File: config.mk
export PLATFORM = asap7
export DESIGN_NAME = rect_fill_engine
export DESIGN_NICKNAME = d
export VERILOG_FILES = /design/src/rtl/rect_fill_engine_pkg.sv /design/src/rtl/rect_fill_engine_pixel_port_mux.sv /design/src/rtl/rect_fill_engine.sv
export SDC_FILE = /design/constraint.sdc
export NUM_CORES = 1
export LEC_CHECK = 0
export BUFFER_PORTS_ARGS = -buffer_cell BUFx2_ASAP7_75t_R
export CAP_MARGIN = 20
export CORE_MARGIN = 2
export CORE_UTILIZATION = 45
export CORNER = WC
export DETAILED_ROUTE_END_ITERATION = 12
export GPL_TIMING_DRIVEN = 1
export PLACE_DENSITY = 0.65
export REMOVE_ABC_BUFFERS = 1
export SLEW_MARGIN = 20
export SYNTH_ARGS = -nofsm -noshare
export SYNTH_HDL_FRONTEND = slang
export SYNTH_SLANG_ARGS = --single-unit
File: constraint.sdc
# times in ps, capacitances in fF
create_clock -name clk -period 830 [get_ports clk]
set_clock_uncertainty 15 [all_clocks]
set_input_delay 41.5 -clock clk [delete_from_list [all_inputs] [get_ports clk]]
set_output_delay 41.5 -clock clk [all_outputs]
set_load 0.5 [all_outputs]
File: src/rtl/rect_fill_engine_pkg.sv
// Shared definitions for the rectangle-fill engine: geometry defaults,
// FSM state encoding and the coordinate clamp helper.
package rect_fill_engine_pkg;

  localparam int unsigned H_RES_DEF      = 640;
  localparam int unsigned V_RES_DEF      = 480;
  localparam int unsigned ADDR_WIDTH_DEF = 19;

  // Internal coordinate width; rows are carried at column width so one
  // clamp helper and one comparator style serve both axes.
  localparam int unsigned COORD_W = 10;
  localparam int unsigned ROW_W   = 9;

  typedef enum logic [1:0] {
    ST_IDLE  = 2'd0,
    ST_SETUP = 2'd1,
    ST_FILL  = 2'd2,
    ST_DONE  = 2'd3
  } fill_state_t;

  // Saturate a coordinate to the last valid column/row.
  function automatic logic [COORD_W-1:0] clamp_coord(
    input logic [COORD_W-1:0] i_val,
    input logic [COORD_W-1:0] i_lim
  );
    return (i_val > i_lim) ? i_lim : i_val;
  endfunction

endpackage

File: src/rtl/rect_fill_engine_pixel_port_mux.sv
// Pixel-port ownership mux: hands DPRAM port 0 either to the processor
// (pass-through) or to the fill engine.
module rect_fill_engine_pixel_port_mux #(
  parameter int unsigned ADDR_WIDTH = 19
) (
  input  logic                  i_sel_engine,
  input  logic [ADDR_WIDTH-1:0] i_cpu_addr,
  input  logic                  i_cpu_data,
  input  logic                  i_cpu_we,
  input  logic [ADDR_WIDTH-1:0] i_eng_addr,
  input  logic                  i_eng_data,
  input  logic                  i_eng_we,
  output logic [ADDR_WIDTH-1:0] o_addr,
  output logic                  o_data,
  output logic                  o_we
);

  // Select the owning bundle; processor writes vanish while the engine owns the port.
  always_comb begin
    // NOTE: every output gets a value on every path, so no latch is inferred.
    o_addr = i_cpu_addr;
    o_data = i_cpu_data;
    o_we   = i_cpu_we;
    if (i_sel_engine) begin
      o_addr = i_eng_addr;
      o_data = i_eng_data;
      o_we   = i_eng_we;
    end
  end

endmodule

File: src/rtl/rect_fill_engine.sv
// Rectangle-fill writer in front of the 1-bit frame-buffer DPRAM port 0.
// Accepts one command, clamps it to the screen, then writes one pixel per
// clock row by row; idle time passes the processor's pixel port through.
module rect_fill_engine
  import rect_fill_engine_pkg::*;
#(
  parameter int unsigned H_RES      = H_RES_DEF,
  parameter int unsigned V_RES      = V_RES_DEF,
  parameter int unsigned ADDR_WIDTH = ADDR_WIDTH_DEF
) (
  input  logic                  clk,
  input  logic                  CPU_RESETN,
  input  logic                  start,
  input  logic [COORD_W-1:0]    x0,
  input  logic [ROW_W-1:0]      y0,
  input  logic [COORD_W-1:0]    x1,
  input  logic [ROW_W-1:0]      y1,
  input  logic                  color,
  output logic                  busy,
  output logic                  done,
  input  logic [ADDR_WIDTH-1:0] cpu_pixel_addr,
  input  logic                  cpu_pixel_in,
  input  logic                  cpu_pixel_we,
  output logic [ADDR_WIDTH-1:0] pixel_addr,
  output logic                  pixel_in,
  output logic                  pixel_we
);

  localparam logic [COORD_W-1:0] X_LIM = COORD_W'(H_RES - 1);
  localparam logic [COORD_W-1:0] Y_LIM = COORD_W'(V_RES - 1);
  localparam logic [COORD_W-1:0] ROW_PAD = '0;

  fill_state_t r_state;
  fill_state_t w_next_state;

  logic [COORD_W-1:0]    r_x0, r_x1, r_y0, r_y1;
  logic [COORD_W-1:0]    r_col, r_row;
  logic                  r_color;
  logic [ADDR_WIDTH-1:0] r_addr;
  logic [ADDR_WIDTH-1:0] r_row_base;

  logic [COORD_W-1:0]    w_y0_wide, w_y1_wide;
  logic                  w_reject;
  logic                  w_col_more, w_row_more;
  logic [ADDR_WIDTH-1:0] w_x0_ext, w_y0_ext;
  logic [ADDR_WIDTH-1:0] w_row_base0;
  logic [ADDR_WIDTH-1:0] w_next_row_base;

  assign w_y0_wide  = {ROW_PAD[COORD_W-1:ROW_W], y0};
  assign w_y1_wide  = {ROW_PAD[COORD_W-1:ROW_W], y1};
  assign w_reject   = (r_x0 > r_x1) || (r_y0 > r_y1);
  assign w_col_more = (r_col < r_x1);
  assign w_row_more = (r_row < r_y1);
  assign w_x0_ext   = ADDR_WIDTH'(r_x0);
  assign w_y0_ext   = ADDR_WIDTH'(r_y0);
  assign w_next_row_base = r_row_base + ADDR_WIDTH'(H_RES);

  // The default 640-pixel stride is 512+128, so the first row base is two
  // shifts and an add rather than a multiplier.
  generate
    if (H_RES == 640) begin : g_row_base_shift
      assign w_row_base0 = (w_y0_ext << 9) + (w_y0_ext << 7);
    end else begin : g_row_base_mult
      assign w_row_base0 = w_y0_ext * ADDR_WIDTH'(H_RES);
    end
  endgenerate

  // State register; reset abandons any fill in progress immediately.
  always_ff @(posedge clk or negedge CPU_RESETN) begin
    if (!CPU_RESETN) begin
      r_state <= ST_IDLE;
    end else begin
      // NOTE: registers use non-blocking assignment so every flop samples pre-edge values.
      r_state <= w_next_state;
    end
  end

  // Next-state logic: IDLE -> SETUP -> FILL -> DONE -> IDLE, with rejects skipping FILL.
  always_comb begin
    w_next_state = r_state;
    case (r_state)
      ST_IDLE:  if (start) w_next_state = ST_SETUP;
      ST_SETUP: w_next_state = w_reject ? ST_DONE : ST_FILL;
      ST_FILL:  if (!w_col_more && !w_row_more) w_next_state = ST_DONE;
      ST_DONE:  w_next_state = ST_IDLE;
      default:  w_next_state = ST_IDLE;
    endcase
  end

  // Command latch and raster address generation.
  always_ff @(posedge clk or negedge CPU_RESETN) begin
    if (!CPU_RESETN) begin
      r_x0       <= '0;
      r_x1       <= '0;
      r_y0       <= '0;
      r_y1       <= '0;
      r_color    <= 1'b0;
      r_col      <= '0;
      r_row      <= '0;
      r_addr     <= '0;
      r_row_base <= '0;
    end else begin
      case (r_state)
        ST_IDLE: begin
          if (start) begin
            r_x0    <= clamp_coord(x0, X_LIM);
            r_x1    <= clamp_coord(x1, X_LIM);
            r_y0    <= clamp_coord(w_y0_wide, Y_LIM);
            r_y1    <= clamp_coord(w_y1_wide, Y_LIM);
            r_color <= color;
          end
        end
        ST_SETUP: begin
          r_row_base <= w_row_base0;
          r_addr     <= w_row_base0 + w_x0_ext;
          r_col      <= r_x0;
          r_row      <= r_y0;
        end
        ST_FILL: begin
          if (w_col_more) begin
            r_col  <= r_col + 1'b1;
            r_addr <= r_addr + 1'b1;
          end else if (w_row_more) begin
            r_row      <= r_row + 1'b1;
            r_col      <= r_x0;
            r_row_base <= w_next_row_base;
            r_addr     <= w_next_row_base + w_x0_ext;
          end
        end
        default: ;
      endcase
    end
  end

  assign busy = (r_state != ST_IDLE);
  assign done = (r_state == ST_DONE);

  rect_fill_engine_pixel_port_mux #(
    .ADDR_WIDTH (ADDR_WIDTH)
  ) u_port_mux (
    .i_sel_engine (busy),
    .i_cpu_addr   (cpu_pixel_addr),
    .i_cpu_data   (cpu_pixel_in),
    .i_cpu_we     (cpu_pixel_we),
    .i_eng_addr   (r_addr),
    .i_eng_data   (r_color),
    .i_eng_we     (r_state == ST_FILL),
    .o_addr       (pixel_addr),
    .o_data       (pixel_in),
    .o_we         (pixel_we)
  );

endmodule

Word-level counts from Yosys, hierarchy flattened
Index checks and enable logic that the tools add are counted.

cells by class
  reduce and logical (&&, ||, !) cells = 11
  $lt $le $gt $ge = 8
  $add $sub $neg = 7
  equal/unequal tests = 8
  multiplexer cells = 23

operators with widths
  kind                                                 count
  two-way mux 19 bit                                   5
  case mux 19 bit (2 select lines)                     2
  two-way mux 10 bit                                   6
  case mux 10 bit (2 select lines)                     2
  adder 19 x 10 -> 19 bit                              2
  adder 10 x 1 -> 10 bit, second input constant        2
  > comparator 10 bit                                  2
  > comparator 10 bit, second input constant           2
  less-than comparator 10 bit                          2
  adder 19 x 1 -> 19 bit, second input constant        1
  adder 19 x 10 -> 19 bit, second input constant       1
  adder 19 x 17 -> 19 bit                              1
  > comparator 9 bit, second input constant            2
  two-way mux 9 bit                                    2
  != test 2 bit, second input constant                 4
  case mux 2 bit (4 select lines)                      1
  AND reduction 2 bit                                  3
  equality test 2 bit, second input constant           2
  two-way mux 2 bit                                    2
  nonzero test 2 bit                                   2
  two-way mux 1 bit                                    3
  != test 3 bit, second input constant                 1
  AND reduction 3 bit                                  1
  equality test 2 x 1 -> 1 bit, second input constant  1
  other kinds (4)                                      5

word-level totals
  flip-flop bits (word level) = 101
  output and inout bits = 23
  word-level logic and storage cells = 67
  input bits = 63

Logic depth before layout (Yosys ltp)
Gate-level depths: netlist of run 1.

  depth after elaboration = 5
  gate-level depth with buffers = 12
  gate-level depth less buffers = 11

By module
A second synthesis of run 1 with hierarchy kept.

second synthesis, totals
  cells, all modules = 845
  area total of the unflattened synthesis = 108.825 µm²

modules (own cells, without submodules)
  module                           area each (µm²)  seq. area each (µm²)  times used  cells each
  rect_fill_engine                 104.334          34.875                1           798
  rect_fill_engine_pixel_port_mux  4.491            0.000                 1           47

Least setup slack after synthesis of run 1
OpenSTA, ideal clock, no wires.

  path kind = reg-to-reg
  start point = register r_addr[0]
  end point = register r_addr[18]
  stages on the path, launching flop included = 10
  period minus slack after synthesis = 692.4 ps
  path buffers = 0
  required time = 775.4 ps
  arrival time = 637.9 ps
  path slack = 137.6 ps
  cells stage by stage = DFFASRHQNx1 > OR3x2 > OR5x2 > OR5x2 > OR3x1 > OR3x1 > OR2x2 > XOR2x2 > AOI21x1 > OAI22x1

on the way
  cells in the longest elaborated chain, start to end = 3

RTL lines
  element                           RTL line                 text
  start, declared                   rect_fill_engine.sv:39   logic [ADDR_WIDTH-1:0] r_addr;
  start signal, assigned            rect_fill_engine.sv:115  r_addr <= w_row_base0 + w_x0_ext;
  start signal, assigned            rect_fill_engine.sv:122  r_addr <= r_addr + 1'b1;
  start signal, assigned            rect_fill_engine.sv:127  r_addr <= w_next_row_base + w_x0_ext;
  adder 19 x 1 -> 19 bit            rect_fill_engine.sv:122
  two-way mux 19 bit                rect_fill_engine.sv:120  if (w_col_more) begin
  case mux 19 bit (2 select lines)  rect_fill_engine.sv:103  case (r_state)

No other way between the ends.
A chain may end at the register's enable or synchronous reset.

Worst setup path after layout of run 1
Ends and elaborated chain as after synthesis.

==> run_results.csv, run 1 <==
group,metric,value,unit
place,dp_cells,1067,
floorplan,die_area,375.8,µm²
synthesis,ys_types,46,
route,wl_m3,1126,µm
route,wl_m4,239,µm
worst_setup_path,cp_slowest_cell,"DFFASRHQNx1",
synthesis,synthCells,816,
floorplan,core_area,231.1,µm²
floorplan,ioPinCount,86,
floorplan,dieWidth,19.39,µm
grt,grt_max_degree,38,
place,post-dp-hpwl,1795,µm
route,drtAntennaViolNets,0,
clocking,cts_buffers,9,
clocking,cts_max_path_buffers,2,
route,drtIter0Drc,183,
cells_and_area,fin_nets,1127,
worst_setup_path,critPathRequiredTime,881,ps
worst_setup_path,worstSetupPathType,"reg -> reg",
timing,fin_crit,729.1,ps
clocking,tritoncts,"built",
timing,final.setup.tns,0,ps
worst_setup_path,cp_cell_sequence,"OR3x2 > OR5x2 > OR5x2 > OR3x1 > OR3x1 > OR2x2 > XOR2x2 > AOI21x1 > OAI22x1",
clocking,htreeDepth,3,
worst_setup_path,startpoint_type,"register",
worst_setup_path,endpoint_kind,"register",
route,drt-pass1-iter-count,3,
route,wl_per_cell,2.085,µm
synthesis,async_flop_share,100.0,%
worst_setup_path,critPathArrivalTime,780,ps
grt,grt_pass1_wl,3856,µm
cells_and_area,final_common_cell,"BUFx2",
timing,grt_setup_unrepaired,"false",
grt,grt_pass1_vias,7545,
clocking,path_clk_slew,51,ps
route,vias_per_cell,7.207,
worst_setup_path,critical-path-top-delay-family,"simple AND/OR/NAND/NOR gates",
cells_and_area,drive_above_1_share,40.53,%
route,vias,8490,
cells_and_area,fin_area,125.9,µm²
route,wl,2456,µm
timing,report.final.slew_viol_count,0,
run_status,status,"finished clean",
clocking,clockRootBuffer,"BUFx4",
cells_and_area,fin_cells,1178,
synthesis,synth_ff_type,"DFFASRHQNx1",
timing,fmax,1372,MHz
min_path,hold_class,"in -> reg",
cells_and_area,antennaDiodeCount,0,
worst_setup_path,cp_num_buf_inv,0,
route,routed.top_layer,"M5",
clocking,postCtsResizedCells,0,
floorplan,initial_core_util,46.11,%
synthesis,ys_seq_area_share,32.74,%
route,drc_errors,0,
grt,grt-ovfl-total,0,
synthesis,ys_seq_elements,92,
timing,finalHoldViolCount,0,
clocking,numClockSinks,92,
worst_setup_path,path_max_fanout,7,
synthesis,syn_avg_cell_area,0.1306,µm²
timing,slew_headroom,31.08,%
place,post_dp_cell_area,117.1,µm²
grt,grtUsageTotal,7.651,%
place,io_buffers,85,
cells_and_area,most-common-layout-cells,"BUFx2, AO21x1, DFFASRHQNx1, TIEHIx1, INVx1",
timing,setup_viol_count_final,0,
synthesis,synth_area,106.5,µm²
worst_setup_path,slowest_delay,133,ps
cells_and_area,syn_to_final_growth,18.16,%
clocking,clkLatencyLatePin,100,ps
floorplan,die_h,19.39,µm
place,gp_congestion,0.5505,
floorplan,num_rows,56,
flow_run,maxCapViolCount,0,
synthesis,yosys_warnings,1,
timing,worst_pin_slew,220.5,ps
route,wl_m2,1027,µm
timing,fin_crit_sh,87.84,%
[synthesized netlist by cell type (3+ instances only)]
| library cell | count | area (µm²) |
|---|---|---|
| AND2x2 | 31 | 2.712 |
| AND3x1 | 36 | 3.149 |
| AND4x1 | 8 | 0.8165 |
| AO21x1 | 114 | 9.973 |
| AO221x1 | 5 | 0.7290 |
| AO22x1 | 14 | 1.837 |
| AOI21x1 | 11 | 1.283 |
| AOI22x1 | 14 | 2.041 |
| BUFx2 | 52 | 3.791 |
| BUFx6f | 3 | 0.4374 |
| DFFASRHQNx1 | 92 | 34.88 |
| FAx1 | 3 | 0.6124 |
| INVx1 | 77 | 3.368 |
| MAJx2 | 13 | 1.706 |
| NAND2x1 | 34 | 2.974 |
| NOR2x1 | 34 | 2.974 |
| NOR3x1 | 3 | 0.4811 |
| OA211x2 | 24 | 2.799 |
| OA21x2 | 45 | 4.593 |
| OA222x2 | 3 | 0.5249 |
| OA22x2 | 24 | 3.499 |
| OA31x2 | 3 | 0.6561 |
| OAI21x1 | 29 | 3.383 |
| OAI22x1 | 13 | 1.895 |
| OR2x2 | 27 | 2.362 |
| OR3x1 | 38 | 3.324 |
| OR4x1 | 9 | 0.9185 |
| XNOR2x2 | 22 | 3.528 |
| XOR2x2 | 13 | 2.085 |
[flip-flops by register name, indices dropped and copies added (netlist names), 9 cells and up]
signal      cells
r_row_base     12
r_x1           10
r_y1            9
r_row          10
r_x0           10
r_col          10
r_addr         19
r_y0            9
[through the flow]
| stage | hold slack [ps] | util, % | setup WS, ps |
|---|---|---|---|
| final | 5.854 | 54.48 | 100.9 |
| after global routing | 0.009465 | 54.48 | 86.74 |
| after CTS | 0.2218 | 54.16 | 100.3 |
| after detailed placement | 61.04 | 50.69 | 107.4 |
| after global placement | 61.17 | 50.69 | 112.9 |
| after floorplan | -1.748 | - | 31.41 |
[path summary, 6_finish.rpt]
check                      cells past startpoint                    endpoint                        from  slack (ps)
hold reg to reg                                1  r_row_base[18]$_DFFE_PN0P_  r_row_base[18]$_DFFE_PN0P_          72
hold / removal                                 4         r_x0[2]$_DFFE_PN0P_                       x0[2]           6
min in group asynchronous                      4       r_addr[7]$_DFFE_PN0P_                  CPU_RESETN          15
max in group asynchronous                      5         r_y0[0]$_DFFE_PN0P_                  CPU_RESETN         594
setup / recovery                               9      r_addr[18]$_DFFE_PN0P_       r_addr[0]$_DFFE_PN0P_         101
setup reg to reg                               9      r_addr[18]$_DFFE_PN0P_       r_addr[0]$_DFFE_PN0P_         101
[timing repair]
item,4_1_cts,5_1_grt
endpoints found under the hold margin,102,10
setup buffers,0,0
hold buffers,85,10
[worst register-to-register path, stage delays in order, from the launching register on]
cell and delay (ps):
DFFASRHQNx1 133, OR3x2 82, OR5x2 102, OR5x2 102
OR3x1 66, OR3x1 61, OR2x2 47, XOR2x2 53
AOI21x1 15, OAI22x1 21
[routing by layer]
layer / track usage, % / vias to the layer above
M7: 0 / -
M2: 19.43 / 4690
M5: 1.941 / 0
M6: 0 / 0
M4: 1.717 / 49
M3: 14.29 / 469
M1: - / 3282
[cells by family after synthesis]
| family | Yosys count | synth area share [%] |
|---|---|---|
| compound gates | 308 | 32.74 |
| xor+xnor | 35 | 5.269 |
| buf+inv | 134 | 7.335 |
| other cells | 1 | 0.04106 |
| simple gates | 230 | 19.71 |
| fa+ha+maj | 16 | 2.176 |
| flops | 92 | 32.74 |
[layout make-up]
class | count | area [µm²]
inverter | 77 | 3.368
tie | 92 | 4.024
tap | 112 | 3.266
sequential | 92 | 34.88
clock inverter | 7 | 0.9185
multi-input combinational | 589 | 63.80
timing repair buffer | 200 | 14.71
clock buffer | 9 | 0.9185
fill | 1280 | 105.2
Power of run 1 is not shown: default switching activity piles up to over one toggle a cycle in this logic, so the estimate is an artifact.
==> run 2, diff against run 1 <==
Settings changed: SYNTH_HIERARCHICAL set to 1, SYNTH_MINIMUM_KEEP_SIZE set to 0.
==> run 2 against run 1 <==
  * Die area grew 1.7%
  * Via count grew 2.6%
  * Routed wire length grew 4.8%
  * Worst hold slack lost 0.79 ps
  * Sequential cell count is the same
  * Global-route usage grew 0.38 points
  * Register-to-register slack gained 57 ps
  * Design area grew 1.5%
  * Count of clock-buffer cells in the layout grew 2
  * Synthesized cell count grew 3.6%
  * Critical path depth grew 1
  * Maximum frequency grew 8.5%
==> run_results.csv, run 2 <==
group,metric,value,unit
run_status,status,"finished clean",
synthesis,ys_seq_area_share,32.05,%
grt,grt_pass1_vias,7881,
cells_and_area,top_regs,"r_addr (19), r_row_base (12)",
clocking,numClockSinks,92,
synthesis,synthTopCellsByCount,"AO21x1, DFFASRHQNx1, INVx1",
min_path,hold_class,"in -> reg",
grt,grt_max_degree,47,
place,dp_slack,171.4,ps
synthesis,synth_area,108.8,µm²
worst_setup_path,r2r_setup_slack,158,ps
synthesis,ys_seq_elements,92,
worst_setup_path,reg2reg_depth,10,
timing,fin_crit,671.8,ps
flow_run,maxCapViolCount,0,
min_path,whs_endpoint,"r_y0[5]$_DFFE_PN0P_",
place,gp_congestion,0.5856,
synthesis,synth_top_area_share,32.05,%
grt,grt-ovfl-total,0,
synthesis,synthCells,845,
min_path,whs_path_depth,5,
grt,grtUsageTotal,8.033,%
floorplan,dieWidth,19.55,µm
worst_setup_path,endpoint_kind,"register",
cells_and_area,multi_input_area,65.10,µm²
route,wl,2573,µm
worst_setup_path,crit_top_cell,"NAND2x1",
clocking,tritoncts,"built",
route,drt-pass1-iter-count,4,
worst_setup_path,path_max_fanout,14,
floorplan,initial_core_util,45.63,%
clocking,cts_max_path_buffers,2,
timing,fin_crit_sh,80.94,%
cells_and_area,antennaDiodeCount,0,
cells_and_area,syn_to_final_growth,17.38,%
cells_and_area,fin_nets,1144,
clocking,htreeDepth,3,
grt,grt_pass1_wl,4089,µm
cells_and_area,drive_above_1_share,41.18,%
min_path,worstHoldStart,"y0[5]",
place,post-dp-hpwl,1912,µm
route,drtIter0Drc,223,
route,drc_errors,0,
synthesis,yosysTopAreaCell,"DFFASRHQNx1",
timing,setup_viol_count_final,0,
synthesis,async_flop_share,100.0,%
place,io_buffers,85,
cells_and_area,top_register,"r_addr",
cells_and_area,area.sequential,34.88,µm²
worst_setup_path,critPathRequiredTime,886,ps
synthesis,synth.most_common_cell,"AO21x1",
worst_setup_path,cp_num_buf_inv,3,
cells_and_area,most-common-layout-cells,"BUFx2, AO21x1, DFFASRHQNx1, TIEHIx1, INVx1",
synthesis,ys_types,43,
worst_setup_path,slowest_delay,135,ps
cells_and_area,fin_area,127.7,µm²
timing,worst_hold_slack,5.063,ps
worst_setup_path,startpoint_type,"register",
floorplan,core_area,238.5,µm²
route,vias_per_cell,7.280,
timing,slew_headroom,28.44,%
worst_setup_path,critPathArrivalTime,728,ps
synthesis,ys_top_cells_by_area,"DFFASRHQNx1, AO21x1, OA21x2",
synthesis,synth_ff_type,"DFFASRHQNx1",
worst_setup_path,reg2reg_to,"r_addr[0]$_DFFE_PN0P_",
clocking,clkLatencyLatePin,99,ps
worst_setup_path,cp_cell_sequence,"INVx1 > NAND2x1 > INVx2 > NAND2x1 > AO221x1 > OR3x1 > AND4x1 > BUFx5 > AO21x1 > OA211x2",
cells_and_area,final_common_cell,"BUFx2",
floorplan,die_area,382.2,µm²
route,drtAntennaViolNets,0,
timing,finalHoldViolCount,0,
synthesis,yosys_warnings,33,
worst_setup_path,cp_slowest_cell,"DFFASRHQNx1",
timing,report.final.slew_viol_count,0,
route,wl_per_cell,2.150,µm
clocking,clockRootBuffer,"BUFx4",
timing,setup_ws,158.2,ps
synthesis,syn_avg_cell_area,0.1288,µm²
cells_and_area,fill_cells,1336,
worst_setup_path,worstSetupPathType,"reg -> reg",
timing,grt_setup_unrepaired,"false",
timing,worst_pin_slew,229.0,ps
floorplan,die_h,19.55,µm
worst_setup_path,r2r_start,"r_state[1]$_DFFE_PN0P_",
timing,fmax,1489,MHz
floorplan,num_rows,57,
worst_setup_path,critical-path-top-delay-family,"simple AND/OR/NAND/NOR gates",
clocking,post-cts-setup-buffer-count,0,
clocking,cts_buffers,9,
cells_and_area,largest_reg_flops,19,
clocking,path_clk_slew,46,ps
route,vias,8714,
floorplan,ioPinCount,86,
place,post_dp_cell_area,118.8,µm²
==> run 2: final cells by class <==
class / instances / share of cell area, %
tie: 92 / 3.150
sequential: 92 / 27.30
timing repair buffer: 189 / 11.15
clock inverter: 5 / 0.7077
inverter: 90 / 3.105
tap: 114 / 2.602
clock buffer: 11 / 1.016
multi-input combinational: 604 / 50.96
==> run 2: worst max-delay path by stage <==
stage	start	end	slack [ps]	cells after the start
6_report	r_state[1]$_DFFE_PN0P_	r_addr[0]$_DFFE_PN0P_	158	10
5_1_grt	r_state[1]$_DFFE_PN0P_	r_addr[0]$_DFFE_PN0P_	134	10
4_1_cts	r_state[1]$_DFFE_PN0P_	r_addr[0]$_DFFE_PN0P_	163	10
3_5_place_dp	r_state[1]$_DFFE_PN0P_	r_addr[0]$_DFFE_PN0P_	171	10
3_3_place_gp	r_state[1]$_DFFE_PN0P_	r_addr[0]$_DFFE_PN0P_	173	10
2_1_floorplan	r_state[1]$_DFFE_PN0P_	r_addr[0]$_DFFE_PN0P_	-214	9
==> run 2: logic make-up (layout without fill, tap and decap cells) <==
family / Yosys count / count (layout) / synth area share (%)
xor gates and xnor gates: 38 / 38 / 5.614
buffers and inverters: 148 / 295 / 8.092
adders and majority gates: 8 / 8 / 1.166
other: 1 / 92 / 0.04019
DFF: 92 / 92 / 32.05
AOI/OAI and AO/OA: 309 / 309 / 32.26
and+or+nand+nor: 249 / 249 / 20.78
==> run 2: timing repair <==
item / CTS / global route
hold buffers: 79 / 6
hold endpoints to repair: 85 / 6
endpoints found under the setup margin: 0 / 0
==> run 2: per-stage QoR <==
| stage | setup TNS [ps] | util (%) | cells |
|---|---|---|---|
| global placement | 0 | 49.82 | 1094 |
| global route | 0 | 53.55 | 1197 |
| finish | 0 | 53.55 | 1197 |
| detailed placement | 0 | 49.82 | 1094 |
| floorplan | -9519 | - | 878 |
| CTS | 0 | 53.20 | 1189 |
==> run 2: routing by layer <==
layer / wire (µm) / vias up / track usage (%)
M7: 0 / - / 0
M6: 2 / 0 / 0
M5: 63 / 2 / 1.949
M4: 244 / 53 / 1.917
M3: 1175 / 504 / 15.07
M2: 1088 / 4824 / 20.26
M1: - / 3331 / -
==> run 2: worst register-to-register path: stages (launching register included) <==
cell and delay (ps):
DFFASRHQNx1 135, INVx1 39, NAND2x1 31, INVx2 24
NAND2x1 25, AO221x1 43, OR3x1 50, AND4x1 118
BUFx5 84, AO21x1 40, OA211x2 42
Power of run 2 is left out for the same reason.
==> run 3, diff against run 2 <==
Settings changed: ABC_AREA set to 1, PLACE_DENSITY 0.65 to 0.68.
Clock period 830 ps to 590 ps, I/O delays scaled along.
==> run 3 against run 2 <==
  * Global-route usage shrank 0.68 points
  * Via count grew 0.24%
  * Non-clock buffer count grew 65
  * First-iteration DRC count shrank 34%
  * Routed wire length shrank 3.4%
  * Die area grew 7.1%
  * Maximum frequency grew 16%
  * Worst setup slack lost 150 ps
  * Synthesized cell count grew 11%
  * Highest routed layer is now M5
  * Critical endpoint is now r_addr[15]$_DFFE_PN0P_
  * Critical path depth grew 4
  * Count of clock-buffer cells in the layout grew 2
  * Worst hold slack gained 8.1 ps
==> run_results.csv, run 3 <==
group,metric,value,unit
place,io_buffers,85,
cells_and_area,utilization,55.72,%
floorplan,num_rows,59,
clocking,numClockSinks,92,
route,drtIter0Drc,148,
timing,fmax,1720,MHz
cells_and_area,drive_above_1_share,38.66,%
synthesis,syn_avg_cell_area,0.1267,µm²
synthesis,yosysTopAreaCell,"DFFASRHQNx1",
worst_setup_path,critPathArrivalTime,637,ps
synthesis,synth_area,118.6,µm²
cells_and_area,most-common-layout-cells,"BUFx2, AO21x1, NAND2x1",
synthesis,synthTopCellsByCount,"AO21x1, INVx1, NAND2x1",
timing,fin_crit,581.5,ps
route,wl,2485,µm
worst_setup_path,crit_top_cell,"OAI21x1",
synthesis,synth_compound_area_share,22.23,%
cells_and_area,antennaDiodeCount,0,
timing,report.final.slew_viol_count,0,
worst_setup_path,critical-path-top-delay-family,"compound AO/OA/AOI/OAI gates",
route,wl_per_cell,1.807,µm
power_and_ir_drop,finalPower,1.575,mW
timing,fin_crit_sh,98.57,%
worst_setup_path,cp_cell_sequence,"NOR2x1 > INVx2 > FAx1 > INVx1 > AOI21x1 > OAI21x1 > AOI21x1 > OAI21x1 > NOR2x1 > NAND2x1 > BUFx3 > XOR2x2 > AO21x1 > OAI21x1",
place,post-dp-hpwl,1919,µm
route,drc_errors,0,
synthesis,yosys_warnings,33,
cells_and_area,top_register,"r_addr",
flow_run,maxCapViolCount,0,
cells_and_area,final_common_cell,"BUFx2",
run_status,status,"finished clean",
worst_setup_path,critPathRequiredTime,646,ps
synthesis,async_flop_share,100.0,%
cells_and_area,top_regs,"r_addr (19), r_row_base (12)",
power_and_ir_drop,irDropWorstVdd,5359,µV
synthesis,ys_types,42,
clocking,clockRootBuffer,"BUFx4",
clocking,clkLatencyLatePin,99,ps
route,vias,8735,
synthesis,synth_comb_area_leader,"simple AND/OR/NAND/NOR gates",
worst_setup_path,startpoint_type,"register",
synthesis,synthCells,936,
worst_setup_path,path_max_fanout,2,
grt,grtUsageTotal,7.357,%
route,vias_per_cell,6.353,
route,drt-pass1-iter-count,4,
synthesis,ys_seq_area_share,29.41,%
power_and_ir_drop,power_density,10990,nW/µm²
clocking,cts_buffers,9,
floorplan,die_h,20.23,µm
clocking,cts_max_path_buffers,2,
synthesis,synth_top_area_share,29.41,%
worst_setup_path,slowest_delay,106,ps
cells_and_area,largest_reg_flops,19,
grt,grt_pass1_wl,3979,µm
synthesis,synth-simple-area-share,29.16,%
worst_setup_path,endpoint_kind,"register",
clocking,htreeDepth,3,
grt,grt_pass1_vias,8042,
cells_and_area,fin_cells,1375,
grt,grt_max_degree,55,
synthesis,synth-xor-area-share,8.928,%
timing,worst_hold_slack,13.13,ps
timing,worst_pin_slew,213.2,ps
place,gp_congestion,0.5712,
synthesis,synth.most_common_cell,"AO21x1",
power_and_ir_drop,power_leakage,1380,nW
floorplan,die_area,409.3,µm²
synthesis,ys_seq_elements,92,
timing,slew_headroom,33.38,%
min_path,hold_class,"in -> reg",
worst_setup_path,worstSetupPathType,"reg -> reg",
timing,grt_setup_unrepaired,"true",
floorplan,ioPinCount,86,
clocking,path_clk_slew,43,ps
synthesis,ys_top_cells_by_area,"DFFASRHQNx1, AO21x1, NAND2x1",
worst_setup_path,cp_slowest_cell,"DFFASRHQNx1",
synthesis,synth_ff_type,"DFFASRHQNx1",
place,dp_cells,1253,
worst_setup_path,cp_num_buf_inv,3,
route,drtAntennaViolNets,0,
synthesis,synth_fa_ha_area_share,2.398,%
timing,setup_viol_count_final,0,
clocking,tritoncts,"built",
floorplan,dieWidth,20.23,µm
cells_and_area,fin_nets,1318,
timing,finalHoldViolCount,0,
floorplan,core_area,257.2,µm²
grt,grt-ovfl-total,0,
floorplan,initial_core_util,46.10,%
cells_and_area,syn_to_final_growth,20.88,%
timing,final.setup.tns,0,ps
[run 3: routing by layer]
layer  global-route usage (%)  part of all wire, %  vias to the layer above  wire length (µm)
M7                          0                    0                        -                 0
M1                          -                    -                     3530                 -
M6                          0                    0                        0                 0
M3                      13.92                   46                      395              1142
M5                      1.762                  2.3                        0                57
M4                      1.422                  8.5                       44               210
M2                      18.75                   43                     4766              1074
[run 3: logic make-up (layout without fill, tap and decap cells)]
family                   after synthesis  count (layout)
flip-flops                            92              92
XOR/XNOR                              66              66
buffers and inverters                160             390
other                                  1              92
AND/OR/NAND/NOR                      343             343
AO/OA/AOI/OAI                        254             254
adder cells (fa/ha/maj)               20              20
[run 3: cell type report]
cell class                      count  area, µm²
Fill cell                        1422      113.9
Multi-Input combinational cell    683      74.43
Sequential cell                    92      34.88
Timing Repair Buffer              254      19.03
Inverter                          119      5.453
Tie cell                           92      4.024
Tap cell                          118      3.441
Clock buffer                       13      1.677
Clock inverter                      3     0.3062
Timing Repair inverter              1    0.08748
[run 3: where the power goes]
part	internal [mW]	total, mW	switching, mW
clock network	0.0442	0.0965	0.0523
registers	0.245	0.316	0.0707
logic	0.545	1.16	0.617
[run 3: worst reg2reg max path, stage delays in order (launching register included)]
cell         delay [ps]
DFFASRHQNx1         106
NOR2x1               31
INVx2                19
FAx1                 71
INVx1                35
AOI21x1              28
OAI21x1              26
AOI21x1              29
OAI21x1              26
NOR2x1               24
NAND2x1              22
BUFx3                32
XOR2x2               40
AO21x1               33
OAI21x1              18
[run 3: stage by stage]
stage / worst slack [ps] / cell area, µm²
final: 8.464 / 143.3
after global routing: -26.91 / 143.3
after CTS: -4.001 / 142.5
after detailed placement: -10.58 / 133.3
after global placement: 5.767 / 133.3
after floorplan: -313.1 / 118.6
[run 3: path summary, 6_finish.rpt]
kind                                  startpoint                      to  slack, ps  cells after the start
max                          r_y0[0]$_DFFE_PN0P_  r_addr[15]$_DFFE_PN0P_          8                     14
min                                        y1[5]     r_y1[5]$_DFFE_PN0P_         13                      5
max reg2reg                  r_y0[0]$_DFFE_PN0P_  r_addr[15]$_DFFE_PN0P_          8                     14
min reg2reg                r_addr[9]$_DFFE_PN0P_   r_addr[9]$_DFFE_PN0P_         80                      1
max in group asynchronous             CPU_RESETN     r_x1[2]$_DFFE_PN0P_        477                      5
min in group asynchronous             CPU_RESETN    r_row[8]$_DFFE_PN0P_         13                      5
[run 3: repair_timing]
item | CTS | global route
hold endpoints to repair | 94 | 1
pin swaps | 4 | 9
setup endpoints to repair | 23 | 42
hold buffers | 95 | 1
setup buffers | 3 | 6
gates cloned | 0 | 1
(Power assumes the default switching activity.)
